===== config.mk =====
export PLATFORM = ihp-sg13g2
export DESIGN_NAME = round_key_store
export DESIGN_NICKNAME = d
export VERILOG_FILES = /design/src/rtl/round_key_store.sv
export SDC_FILE = /design/constraint.sdc
export NUM_CORES = 2
export LEC_CHECK = 0
export BUFFER_PORTS_ARGS = -buffer_cell sg13g2_buf_2
export CAP_MARGIN = 20
export CELL_PAD_IN_SITES_DETAIL_PLACEMENT = 0
export CELL_PAD_IN_SITES_GLOBAL_PLACEMENT = 2
export CORE_UTILIZATION = 45
export DETAILED_ROUTE_END_ITERATION = 8
export PLACE_DENSITY_LB_ADDON = 0.15
export SLEW_MARGIN = 20
export SYNTH_ARGS = -nofsm -noshare
export SYNTH_HDL_FRONTEND = slang
export SYNTH_SLANG_ARGS = --single-unit

===== constraint.sdc =====
create_clock -name clk -period 3.9 [get_ports clk]
set_input_delay 0.78 -clock clk [delete_from_list [all_inputs] [get_ports clk]]
set_output_delay 0.78 -clock clk [all_outputs]
set_load 0.05 [all_outputs]

===== src/rtl/round_key_store.sv =====
// round_key_store
//   Holds one complete AES round-key schedule (NUM_KEYS keys of KEY_W bits)
//   written by the key-expansion engine. The cipher can then sweep it any
//   number of times, either forward (encrypt order) or reverse (decrypt
//   order), at one key per cycle.
//
// Ports
//   clk          single clock, all state on the rising edge
//   rst          asynchronous, active-high reset
//   load_start   pulse: discard whatever is going on and capture a new schedule
//   rk_valid     producer presents a round key on rk_in
//   rk_in        round key, round 0 delivered first
//   rk_ready     store accepts rk_in this cycle (LOAD state)
//   loaded       a complete schedule is held
//   rd_req       pulse: start a read sweep (honoured only when loaded and idle)
//   rd_dir       sampled with rd_req: 0 = rounds 0..N-1, 1 = rounds N-1..0
//   rk_out       registered round key to the cipher (holds when not valid)
//   rk_out_valid rk_out carries a key this cycle
//   rk_round     round index of rk_out (holds when not valid)
//   rd_done      pulse coincident with the last key of a sweep
module round_key_store #(
    parameter int NUM_KEYS = 15,
    parameter int KEY_W    = 128
) (
    input  logic             clk,
    input  logic             rst,
    input  logic             load_start,
    input  logic             rk_valid,
    input  logic [KEY_W-1:0] rk_in,
    output logic             rk_ready,
    output logic             loaded,
    input  logic             rd_req,
    input  logic             rd_dir,
    output logic [KEY_W-1:0] rk_out,
    output logic             rk_out_valid,
    output logic [3:0]       rk_round,
    output logic             rd_done
);

    localparam logic [1:0] IDLE  = 2'd0;
    localparam logic [1:0] LOAD  = 2'd1;
    localparam logic [1:0] READY = 2'd2;
    localparam logic [1:0] READ  = 2'd3;

    localparam logic [3:0] LAST_IDX = 4'(NUM_KEYS - 1);

    logic [1:0]       state;
    logic [3:0]       wr_ptr;
    logic [3:0]       rd_ptr;
    logic             dir_p0;
    logic [KEY_W-1:0] mem [NUM_KEYS];

    logic             wr_en;
    logic             start_read;
    logic [3:0]       rd_idx;
    logic             serve_dir;
    logic             serve_last;
    logic [3:0]       serve_next;

    assign rk_ready = (state == LOAD);
    assign loaded   = (state == READY) || (state == READ);

    // load_start has priority over everything, so it also vetoes a
    // coincident write or sweep start.
    assign wr_en      = (state == LOAD) && rk_valid && !load_start;
    assign start_read = (state == READY) && rd_req && !load_start;

    // The first key of a sweep is served straight from the start index so
    // that it appears the cycle after rd_req; later keys come from rd_ptr.
    assign rd_idx     = start_read ? (rd_dir ? LAST_IDX : 4'd0) : rd_ptr;
    assign serve_dir  = start_read ? rd_dir : dir_p0;
    assign serve_last = serve_dir ? (rd_idx == 4'd0) : (rd_idx == LAST_IDX);
    // The pointer parks on the final index instead of stepping past it.
    assign serve_next = serve_last ? rd_idx
                      : (serve_dir ? rd_idx - 4'd1 : rd_idx + 4'd1);

    // Key storage is deliberately not reset; loaded=0 marks it stale.
    always_ff @(posedge clk) begin
        if (wr_en) begin
            mem[wr_ptr] <= rk_in;
        end
    end

    always_ff @(posedge clk or posedge rst) begin
        if (rst) begin
            state        <= IDLE;
            wr_ptr       <= 4'd0;
            rd_ptr       <= 4'd0;
            dir_p0       <= 1'b0;
            rk_out       <= '0;
            rk_out_valid <= 1'b0;
            rk_round     <= 4'd0;
            rd_done      <= 1'b0;
        end else begin
            case (state)
                IDLE: begin
                    if (load_start) begin
                        state  <= LOAD;
                        wr_ptr <= 4'd0;
                    end
                end
                LOAD: begin
                    if (load_start) begin
                        wr_ptr <= 4'd0;
                    end else if (rk_valid) begin
                        if (wr_ptr == LAST_IDX) begin
                            state  <= READY;
                            wr_ptr <= 4'd0;
                        end else begin
                            wr_ptr <= wr_ptr + 4'd1;
                        end
                    end
                end
                READY: begin
                    if (load_start) begin
                        state  <= LOAD;
                        wr_ptr <= 4'd0;
                    end else if (rd_req) begin
                        state        <= READ;
                        dir_p0       <= rd_dir;
                        rk_out       <= mem[rd_idx];
                        rk_round     <= rd_idx;
                        rk_out_valid <= 1'b1;
                        rd_done      <= serve_last;
                        rd_ptr       <= serve_next;
                    end
                end
                READ: begin
                    if (load_start) begin
                        state        <= LOAD;
                        wr_ptr       <= 4'd0;
                        rk_out_valid <= 1'b0;
                        rd_done      <= 1'b0;
                    end else if (rd_done) begin
                        state        <= READY;
                        rk_out_valid <= 1'b0;
                        rd_done      <= 1'b0;
                    end else begin
                        rk_out   <= mem[rd_idx];
                        rk_round <= rd_idx;
                        rd_done  <= serve_last;
                        rd_ptr   <= serve_next;
                    end
                end
                default: begin
                    state <= IDLE;
                end
            endcase
        end
    end

endmodule


===== ihp-sg13g2_excerpts/config.mk =====
# From ihp-sg13g2/config.mk (excerpt)
# A value set with ?= is a default, which the design's own settings replace.
export DONT_USE_CELLS += \
sg13g2_lgcp_1 \
sg13g2_sighold \
sg13g2_slgcp_1 \
sg13g2_dfrbp_2
export IO_PLACER_V ?= Metal2
export IO_PLACER_H ?= Metal3
export MIN_ROUTING_LAYER    ?= Metal2
export MAX_ROUTING_LAYER    ?= Metal5

===== ihp-sg13g2_excerpts/tech.lef =====
# From ihp-sg13g2/lef/sg13g2_tech.lef (excerpt)
LAYER Metal1
  TYPE ROUTING ;
  DIRECTION HORIZONTAL ;
  PITCH 0.42 ;
  WIDTH 0.16 ;
END Metal1
LAYER Metal2
  TYPE ROUTING ;
  DIRECTION VERTICAL ;
  PITCH 0.48 ;
  WIDTH 0.20 ;
END Metal2
LAYER Metal3
  TYPE ROUTING ;
  DIRECTION HORIZONTAL ;
  PITCH 0.42 ;
  WIDTH 0.20 ;
END Metal3
LAYER Metal4
  TYPE ROUTING ;
  DIRECTION VERTICAL ;
  PITCH 0.48 ;
  WIDTH 0.20 ;
END Metal4
LAYER Metal5
  TYPE ROUTING ;
  DIRECTION HORIZONTAL ;
  PITCH 0.42 ;
  WIDTH 0.20 ;
END Metal5
# From ihp-sg13g2/lef/sg13g2_stdcell.lef (excerpt)
SITE CoreSite
  CLASS CORE ;
  SIZE 0.48 BY 3.78 ;
END CoreSite

===== ihp-sg13g2_excerpts/setRC.tcl =====
# From ihp-sg13g2/setRC.tcl (excerpt)
# kohm/um and pF/um, for estimates until the routed wires are extracted.
set_layer_rc -layer Metal2 -resistance 2.53519E-03 -capacitance 1.69121E-04
set_layer_rc -layer Metal3 -resistance 1.54329E-03 -capacitance 1.82832E-04
set_layer_rc -layer Metal4 -resistance 6.31424E-04 -capacitance 1.66454E-04
set_layer_rc -layer Metal5 -resistance 6.84051E-04 -capacitance 8.57431E-05
set_wire_rc -signal -resistance 2.07259E-03 -capacitance 1.73072E-04
set_wire_rc -clock -resistance 2.48603E-03 -capacitance 1.44812E-04

===== ihp-sg13g2_excerpts/cells.lib =====
/* An excerpt, not the whole library; the values are those that the flow read. Cells: for some kinds
   of gate, the type with the most instances after synthesis. Some cells of the worst setup path
   after synthesis are included. Delay tables are given for some arcs of that path, cut to the rows
   and columns near its slews and loads. Where several tables fit an arc's edges, the slowest sets
   its delay; tables that set no delay on this path are left out. Further tables are examples, with
   their first few index points only. Other cells, attributes and tables are omitted. */
/* ihp-sg13g2/lib/sg13g2_stdcell_typ_1p20V_25C.lib */
library (sg13g2_stdcell_typ_1p20V_25C) {
  delay_model : table_lookup;
  capacitive_load_unit (1,pf);
  leakage_power_unit : "1pW";
  time_unit : "1ns";
  voltage_unit : "1V";
  input_threshold_pct_fall : 50;
  input_threshold_pct_rise : 50;
  nom_temperature : 25;
  nom_voltage : 1.2;
  output_threshold_pct_fall : 50;
  output_threshold_pct_rise : 50;
  slew_lower_threshold_pct_fall : 20;
  slew_lower_threshold_pct_rise : 20;
  slew_upper_threshold_pct_fall : 80;
  slew_upper_threshold_pct_rise : 80;
  operating_conditions (sg13g2_stdcell_typ_1p20V_25C) {
    process : 1;
    temperature : 25;
    voltage : 1.2;
  }
  lu_table_template (TIMING_DELAY_7x7ds1) {
    variable_1 : input_net_transition;
    variable_2 : total_output_net_capacitance;
  }
  power_lut_template (passive_POWER_7x1ds1) {
    variable_1 : input_transition_time;
  }
  cell (sg13g2_a221oi_1) {
    area : 14.5152;
    pin (Y) {
      direction : "output";
      function : "!((A1*A2)+(B1*B2)+C1)";
      max_capacitance : 0.3;
      timing () {
        related_pin : "A2";
        timing_sense : negative_unate;
        timing_type : combinational;
        when : "(A1 * B1 * !B2 * !C1)";
        cell_rise (TIMING_DELAY_7x7ds1) {
          index_1 ("0.0186, 0.0966");
          index_2 ("0.001, 0.0234");
          values ( \
            "0.118621, 0.318279", \
            "0.148888, 0.349803" \
          );
        }
      }
    }
    pin (A1) {
      direction : "input";
      capacitance : 0.00296655;
    }
    pin (A2) {
      direction : "input";
      capacitance : 0.00300247;
    }
    pin (B1) {
      direction : "input";
      capacitance : 0.00292453;
    }
    pin (B2) {
      direction : "input";
      capacitance : 0.00302059;
    }
    pin (C1) {
      direction : "input";
      capacitance : 0.0028559;
    }
  }
  cell (sg13g2_buf_4) {
    area : 14.5152;
    pin (X) {
      direction : "output";
      function : "A";
      max_capacitance : 1.2;
      timing () {
        related_pin : "A";
        timing_sense : positive_unate;
        timing_type : combinational;
        cell_rise (TIMING_DELAY_7x7ds1) {
          index_1 ("0.0186, 0.0966");
          index_2 ("0.001, 0.0936, 0.156");
          values ( \
            "0.0708627, 0.146472, 0.190494", \
            "0.112562, 0.189354, 0.233147" \
          );
        }
      }
    }
    pin (A) {
      direction : "input";
      capacitance : 0.00370215;
    }
  }
  cell (sg13g2_dfrbpq_1) {
    area : 48.9888;
    cell_leakage_power : 510.516;
    pin (Q) {
      direction : "output";
      function : "IQ";
      max_capacitance : 0.3;
    }
    pin (CLK) {
      direction : "input";
      capacitance : 0.00276968;
      internal_power () {
        rise_power (passive_POWER_7x1ds1) {
          index_1 ("0.0186, 0.0966, 0.174");
          values ( \
            "0.0110468, 0.0106605, 0.0106869" \
          );
        }
      }
    }
    pin (D) {
      direction : "input";
      capacitance : 0.00141962;
    }
    pin (RESET_B) {
      direction : "input";
      capacitance : 0.00508666;
    }
    ff (IQ,IQN) {
      clear : "RESET_B'";
      clocked_on : "CLK";
      next_state : "D";
    }
  }
  cell (sg13g2_mux2_1) {
    area : 18.144;
    cell_leakage_power : 246.339;
    pin (X) {
      direction : "output";
      function : "(!S*A0)+(S*A1)";
      max_capacitance : 0.3;
    }
    pin (A0) {
      direction : "input";
      capacitance : 0.00278055;
    }
    pin (A1) {
      direction : "input";
      capacitance : 0.00288461;
    }
    pin (S) {
      direction : "input";
      capacitance : 0.00505031;
    }
  }
  cell (sg13g2_nand2_1) {
    area : 7.2576;
    cell_leakage_power : 81.2456;
    pin (Y) {
      direction : "output";
      function : "!(A*B)";
      max_capacitance : 0.3;
    }
    pin (A) {
      direction : "input";
      capacitance : 0.00288593;
    }
    pin (B) {
      direction : "input";
      capacitance : 0.00297812;
    }
  }
  cell (sg13g2_nand2b_1) {
    area : 9.072;
    pin (Y) {
      direction : "output";
      function : "!(!A_N*B)";
      max_capacitance : 0.3;
      timing () {
        related_pin : "A_N";
        timing_sense : positive_unate;
        timing_type : combinational;
        cell_fall (TIMING_DELAY_7x7ds1) {
          index_1 ("0.0186, 0.0966");
          index_2 ("0.001, 0.0234, 0.039");
          values ( \
            "0.0626503, 0.158686, 0.222765", \
            "0.0948581, 0.191487, 0.25572" \
          );
        }
      }
    }
    pin (A_N) {
      direction : "input";
      capacitance : 0.00224218;
    }
    pin (B) {
      direction : "input";
      capacitance : 0.00302537;
    }
  }
  cell (sg13g2_o21ai_1) {
    area : 9.072;
    pin (Y) {
      direction : "output";
      function : "!((A1+A2)*B1)";
      max_capacitance : 0.3;
      timing () {
        related_pin : "A2";
        timing_sense : negative_unate;
        timing_type : combinational;
        cell_fall (TIMING_DELAY_7x7ds1) {
          index_1 ("0.0186, 0.0966");
          index_2 ("0.001, 0.0234, 0.039");
          values ( \
            "0.0393224, 0.133673, 0.19786", \
            "0.0625656, 0.168741, 0.233757" \
          );
        }
      }
    }
    pin (A1) {
      direction : "input";
      capacitance : 0.00337155;
    }
    pin (A2) {
      direction : "input";
      capacitance : 0.0033406;
    }
    pin (B1) {
      direction : "input";
      capacitance : 0.00320963;
    }
  }
  cell (sg13g2_or3_1) {
    area : 12.7008;
    pin (X) {
      direction : "output";
      function : "(A+B+C)";
      max_capacitance : 0.3;
      timing () {
        related_pin : "C";
        timing_sense : positive_unate;
        timing_type : combinational;
        cell_rise (TIMING_DELAY_7x7ds1) {
          index_1 ("0.0966, 0.174, 0.3294");
          index_2 ("0.001, 0.0234");
          values ( \
            "0.0926472, 0.159668", \
            "0.11542, 0.183625", \
            "0.147481, 0.219189" \
          );
        }
      }
    }
    pin (A) {
      direction : "input";
      capacitance : 0.00259423;
    }
    pin (B) {
      direction : "input";
      capacitance : 0.00252763;
    }
    pin (C) {
      direction : "input";
      capacitance : 0.00240308;
    }
  }
}

# The excerpt's cells in the synthesized netlist
# cell n total_area_um2
set synth_cells_by_type {}
lappend synth_cells_by_type {dfrbpq_1 2065 101161.9}
lappend synth_cells_by_type {mux2_1 2063 37431.1}
lappend synth_cells_by_type {nand2_1 991 7192.3}
lappend synth_cells_by_type {o21ai_1 281 2549.2}
lappend synth_cells_by_type {buf_4 221 3207.9}
lappend synth_cells_by_type {a221oi_1 219 3178.8}
lappend synth_cells_by_type {or3_1 44 558.8}
lappend synth_cells_by_type {nand2b_1 16 145.2}
lappend synth_cells_by_type {{types not in the excerpt (28)} 2480 26004.0}
lappend synth_cells_by_type {total 8380 181429.2}

# Slew, load and delay along the worst setup path after synthesis
# OpenSTA, ideal clock, no wires.
dict set report synth_launch {
  path_type {input to register}
  input_arrival_ns 0.7800
}
# cell pins edge_in_out input_slew_ns output_load_pF arc_delay_ns
set synth_arcs {}
lappend synth_arcs {buf_4 {A -> X} {fall -> fall} 0.0000 0.0160 0.0639}
lappend synth_arcs {nand2b_1 {A_N -> Y} {fall -> fall} 0.0267 0.0084 0.0978}
lappend synth_arcs {buf_8 {A -> X} {fall -> fall} 0.0640 0.0235 0.0927}
lappend synth_arcs {o21ai_1 {A1 -> Y} {fall -> rise} 0.0259 0.0039 0.0896}
lappend synth_arcs {buf_4 {A -> X} {rise -> rise} 0.0764 0.0240 0.1208}
lappend synth_arcs {o21ai_1 {A2 -> Y} {rise -> fall} 0.0430 0.0026 0.0535}
lappend synth_arcs {buf_2 {A -> X} {fall -> fall} 0.0456 0.0120 0.0884}
lappend synth_arcs {buf_8 {A -> X} {fall -> fall} 0.0324 0.0346 0.0815}
lappend synth_arcs {buf_8 {A -> X} {fall -> fall} 0.0289 0.0294 0.0780}
lappend synth_arcs {a221oi_1 {A2 -> Y} {fall -> rise} 0.0269 0.0025 0.1352}
lappend synth_arcs {or3_1 {C -> X} {rise -> rise} 0.1020 0.0031 0.1006}
lappend synth_arcs {nand3_1 {B -> Y} {rise -> fall} 0.0270 0.0014 0.0587}
dict set report synth_path_end {
  t_arrival_ns 1.8406
  required_time_ns 3.7728
  path_slack_ns 1.9321
}

==> metrics.md <==
| Metric | Value |
|---|---|
| Vias in the first global route | 72.9k |
| Setup CP Type | in -> reg |
| Detail Placement HPWL | 296000 µm |
| Row Count | 167 |
| Root buffer cell | buf_16 |
| Hold-fix buffers, CTS | 0 |
| Sequential power share | 58.3% |
| Die area | approximately 0.45 mm² |
| Total length of routed wires | 384000 µm |
| Antenna-violating nets left | 0 |
| CP Data Arrival Time | 3.16 ns |
| Global route overflow | 0 |
| Failing checks | max-fanout violations |
| Setup-failing EPs final | 0 |
| Drt initial violations | 2904 |
| Fin crit share | 72.4% |
| Slew Limit Fails | 0 |
| Synthesized cell area | around 0.18 mm² |
| Postcts setup bufs | 0 |
| Max-fanout violation count | 1 |
| Most common cell after layout, fill and taps aside | dfrbpq_1 |
| P_sw | 8.20 mW |
| Drt drc | 0 |
| Ratio of cells with drive above 1 in the final layout | 6.84% |
| TritonCTS buffer count | between 300 and 400 |
| CORE AREA | ~0.4 mm² |
| Wire length per cell | 34.4 µm |
| Library cells used by synthesis | 36 |
| Fillers | between 20k and 25k |
| Clock tree buffer depth | 4 |
| Combinational share of power | under 10% |
| Die H | 670 µm |
| Hold Fails Final Rpt | 0 |
| GPL Wtd Cong | roughly 0.48 |
| Area growth syn-to-layout | 15.8% |
| CTS tree | built |
| I/O pin total | 270 |
| Vias post-DR | slightly below 70k |
| Crit path time final | 2.82 ns |
| Clk_skew | approximately 0.015 ns |
| RSZ-0062 raised after global routing | false |
| Setup TNS | 0 ns |
| Routed vias/inst | 6.04 |
| Starting Density | between 40% and 50% |
| # H-tree levels | 6 |
| Yosys warns | 1 |
| Int Power | 44.7 mW |
| CTS sink cnt | 2065 |
| Clk Latency, worst-skew pair | 0.47 ns |
| Taps Inserted | 0 |
| Worst EP required | between 4 and 5 ns |
| Critical-path top delay cell | nor2_1 |
| Die X | 670 µm |
| Commonest non-fill, non-tap cells in the layout | dfrbpq_1 (2065), mux2_1 (2063), tiehi (1920) |
| Drt pass-1 iters | 7 |
| CTS clk-pin slew, worst paths | about 0.020 ns |
| Number of max-cap violations | 0 |
| Cts repair resizes | 0 |
| First-pass GRT wire length | 569000 µm |
| Pwr/cell area | 252 mW/mm² |
| Syn_area_per_cell | 21.7 µm² |
| Hold Crit Class | reg -> reg |
| Worst vdd ir | 7210 µV |
| Critical Path Fanout Max | 8 |
| Slew HR | 57.6% |
| Post-Syn Instances | 8380 |
| Clock Power Share | 37.3% |
| Leak | about 13000 nW |
| Initial antenna violation count | 17 |
| Status | finished, violations left |
| IO buf count | 269 |
| Worst-Margin Slew | 1.06 ns |
| Pwr Total | about 53 mW |
| Total track usage | a little over a tenth |
| Crit end category | flip-flop |
| Layout Nets | 11.3k |
| F_max | 0.354 GHz |
| Max stage delay on crit path | roughly 0.82 ns |
| Largest net degree at the start of global routing | 17 |
| Worst path cell trace | buf_2 > buf_1 > nor4_2 > nand3b_1 > nor2_1 > buf_2 > buf_1 > mux2_1 |
| Sequential share of the synthesized area | 55.8% |
| #FFs+latches synth | 2065 |
| Startpoint class of the critical path | input port |
| Switching portion of total power | 15.5% |
registers in the layout, indices dropped and copies added (netlist names):
register,count
mem,1920
rk_round,4
rk_out_valid,1
dir_p0,1
state,2
rk_out,128
rd_done,1
rd_ptr,4
wr_ptr,4
stage by stage:
stage | hold slack [ns] | util (%) | instance area (µm²) | std cells | setup slack [ns]
global placement | 0.291 | 48.5 | 194000 | 10800 | 0.512
floorplan | 0.279 | - | 195000 | 10300 | 0.439
global route | 0.310 | 52.4 | 210000 | 11100 | 0.916
CTS | 0.302 | 52.4 | 210000 | 11100 | 1.07
finish | 0.299 | 52.4 | 210000 | 11200 | 1.08
detailed placement | 0.295 | 48.5 | 194000 | 10800 | 0.512
final timing paths:
check,from,end,slack (ns),cells after the start
setup / recovery,load_start,mem[6][42],1.08,8
hold / removal,mem[14][59],mem[14][59],0.30,2
setup reg to reg,rd_ptr[0],rk_out[70],1.15,10
hold reg to reg,mem[14][59],mem[14][59],0.30,2
max in group asynchronous,rst,rk_out[5],2.19,5
min in group asynchronous,rst,rk_out[86],0.95,2
cells by family (layout without fill, tap and decap cells):
kind of cell	count (synthesis)	count (layout)	synth area share, %
compound gates	769	769	4.66
other cells	1	1927	0.00400
flops	2065	2065	55.8
buf+inv	1172	2018	7.79
mux	2075	2075	20.9
simple gates	2297	2297	10.9
xor+xnor	1	1	0.00800
power by group through the flow:
stage / clock network (mW) / registers, mW / logic (mW)
final: 19.8 / 30.9 / 2.28
after global routing: 20.7 / 31.0 / 2.53
after CTS: 19.9 / 30.9 / 2.26
after detailed placement: 0 / 31.1 / 2.23
after global placement: 0 / 31.1 / 2.21
after floorplan: 0 / 30.9 / 1.89
synth_stat cells:
library cell  number  area (µm²)
a21o_1            32         406
a21oi_1          141        1280
a21oi_2            1        14.5
a221oi_1         219        3180
a22oi_1           95        1030
and2_1            10        90.7
buf_1            323        2340
buf_16            25        1130
buf_2            234        2120
buf_4            221        3210
buf_8            183        4320
dfrbpq_1        2065      101000
inv_1            185        1010
inv_2              1        7.26
mux2_1          2063       37400
mux4_1            12         457
nand2_1          991        7190
nand2_2            1        10.9
nand2b_1          16         145
nand3_1          506        4590
nand3b_1           5        63.5
nand4_1          118        1280
nor2_1           209        1520
nor2_2             2        21.8
nor2b_1            6        54.4
nor2b_2            1        12.7
nor3_1            17         154
nor3_2             3        49.0
nor4_1           362        3940
nor4_2             1        21.8
o21ai_1          281        2550
or2_1              4        36.3
or3_1             44         559
or4_1              1        14.5
tiehi              1        7.26
xnor2_1            1        14.5
worst max-delay path, delay by kind of cell:
| kind | cells | cell delay [ns] |
|---|---|---|
| muxes | 1 | 0.23 |
| buffers and inverters | 4 | 0.96 |
| and+or+nand+nor | 3 | 1.19 |
final cells by class:
type                       count  area [µm²]  area share [%]
clock buffer                 350       15900            7.56
antenna                        7        38.1          0.0181
inverter                     186        1010           0.483
multi-input combinational   5142       66100            31.5
sequential                  2065      101000            48.2
tie                         1920       13900            6.64
timing repair buffer        1481       11900            5.65
clock inverter                 1        5.44         0.00259
metal layers:
layer / vias to the layer above / track usage (%) / part of all wire, % / routed length [µm]
Metal1: 35000 / - / - / -
Metal2: 31300 / 24.7 / 51 / 196000
Metal3: 1054 / 18.5 / 47 / 180000
Metal4: 23 / 0.269 / 1.9 / 7480
Metal5: - / 0 / 0.051 / 194
Note: power is estimated with default switching activity, not from simulation.
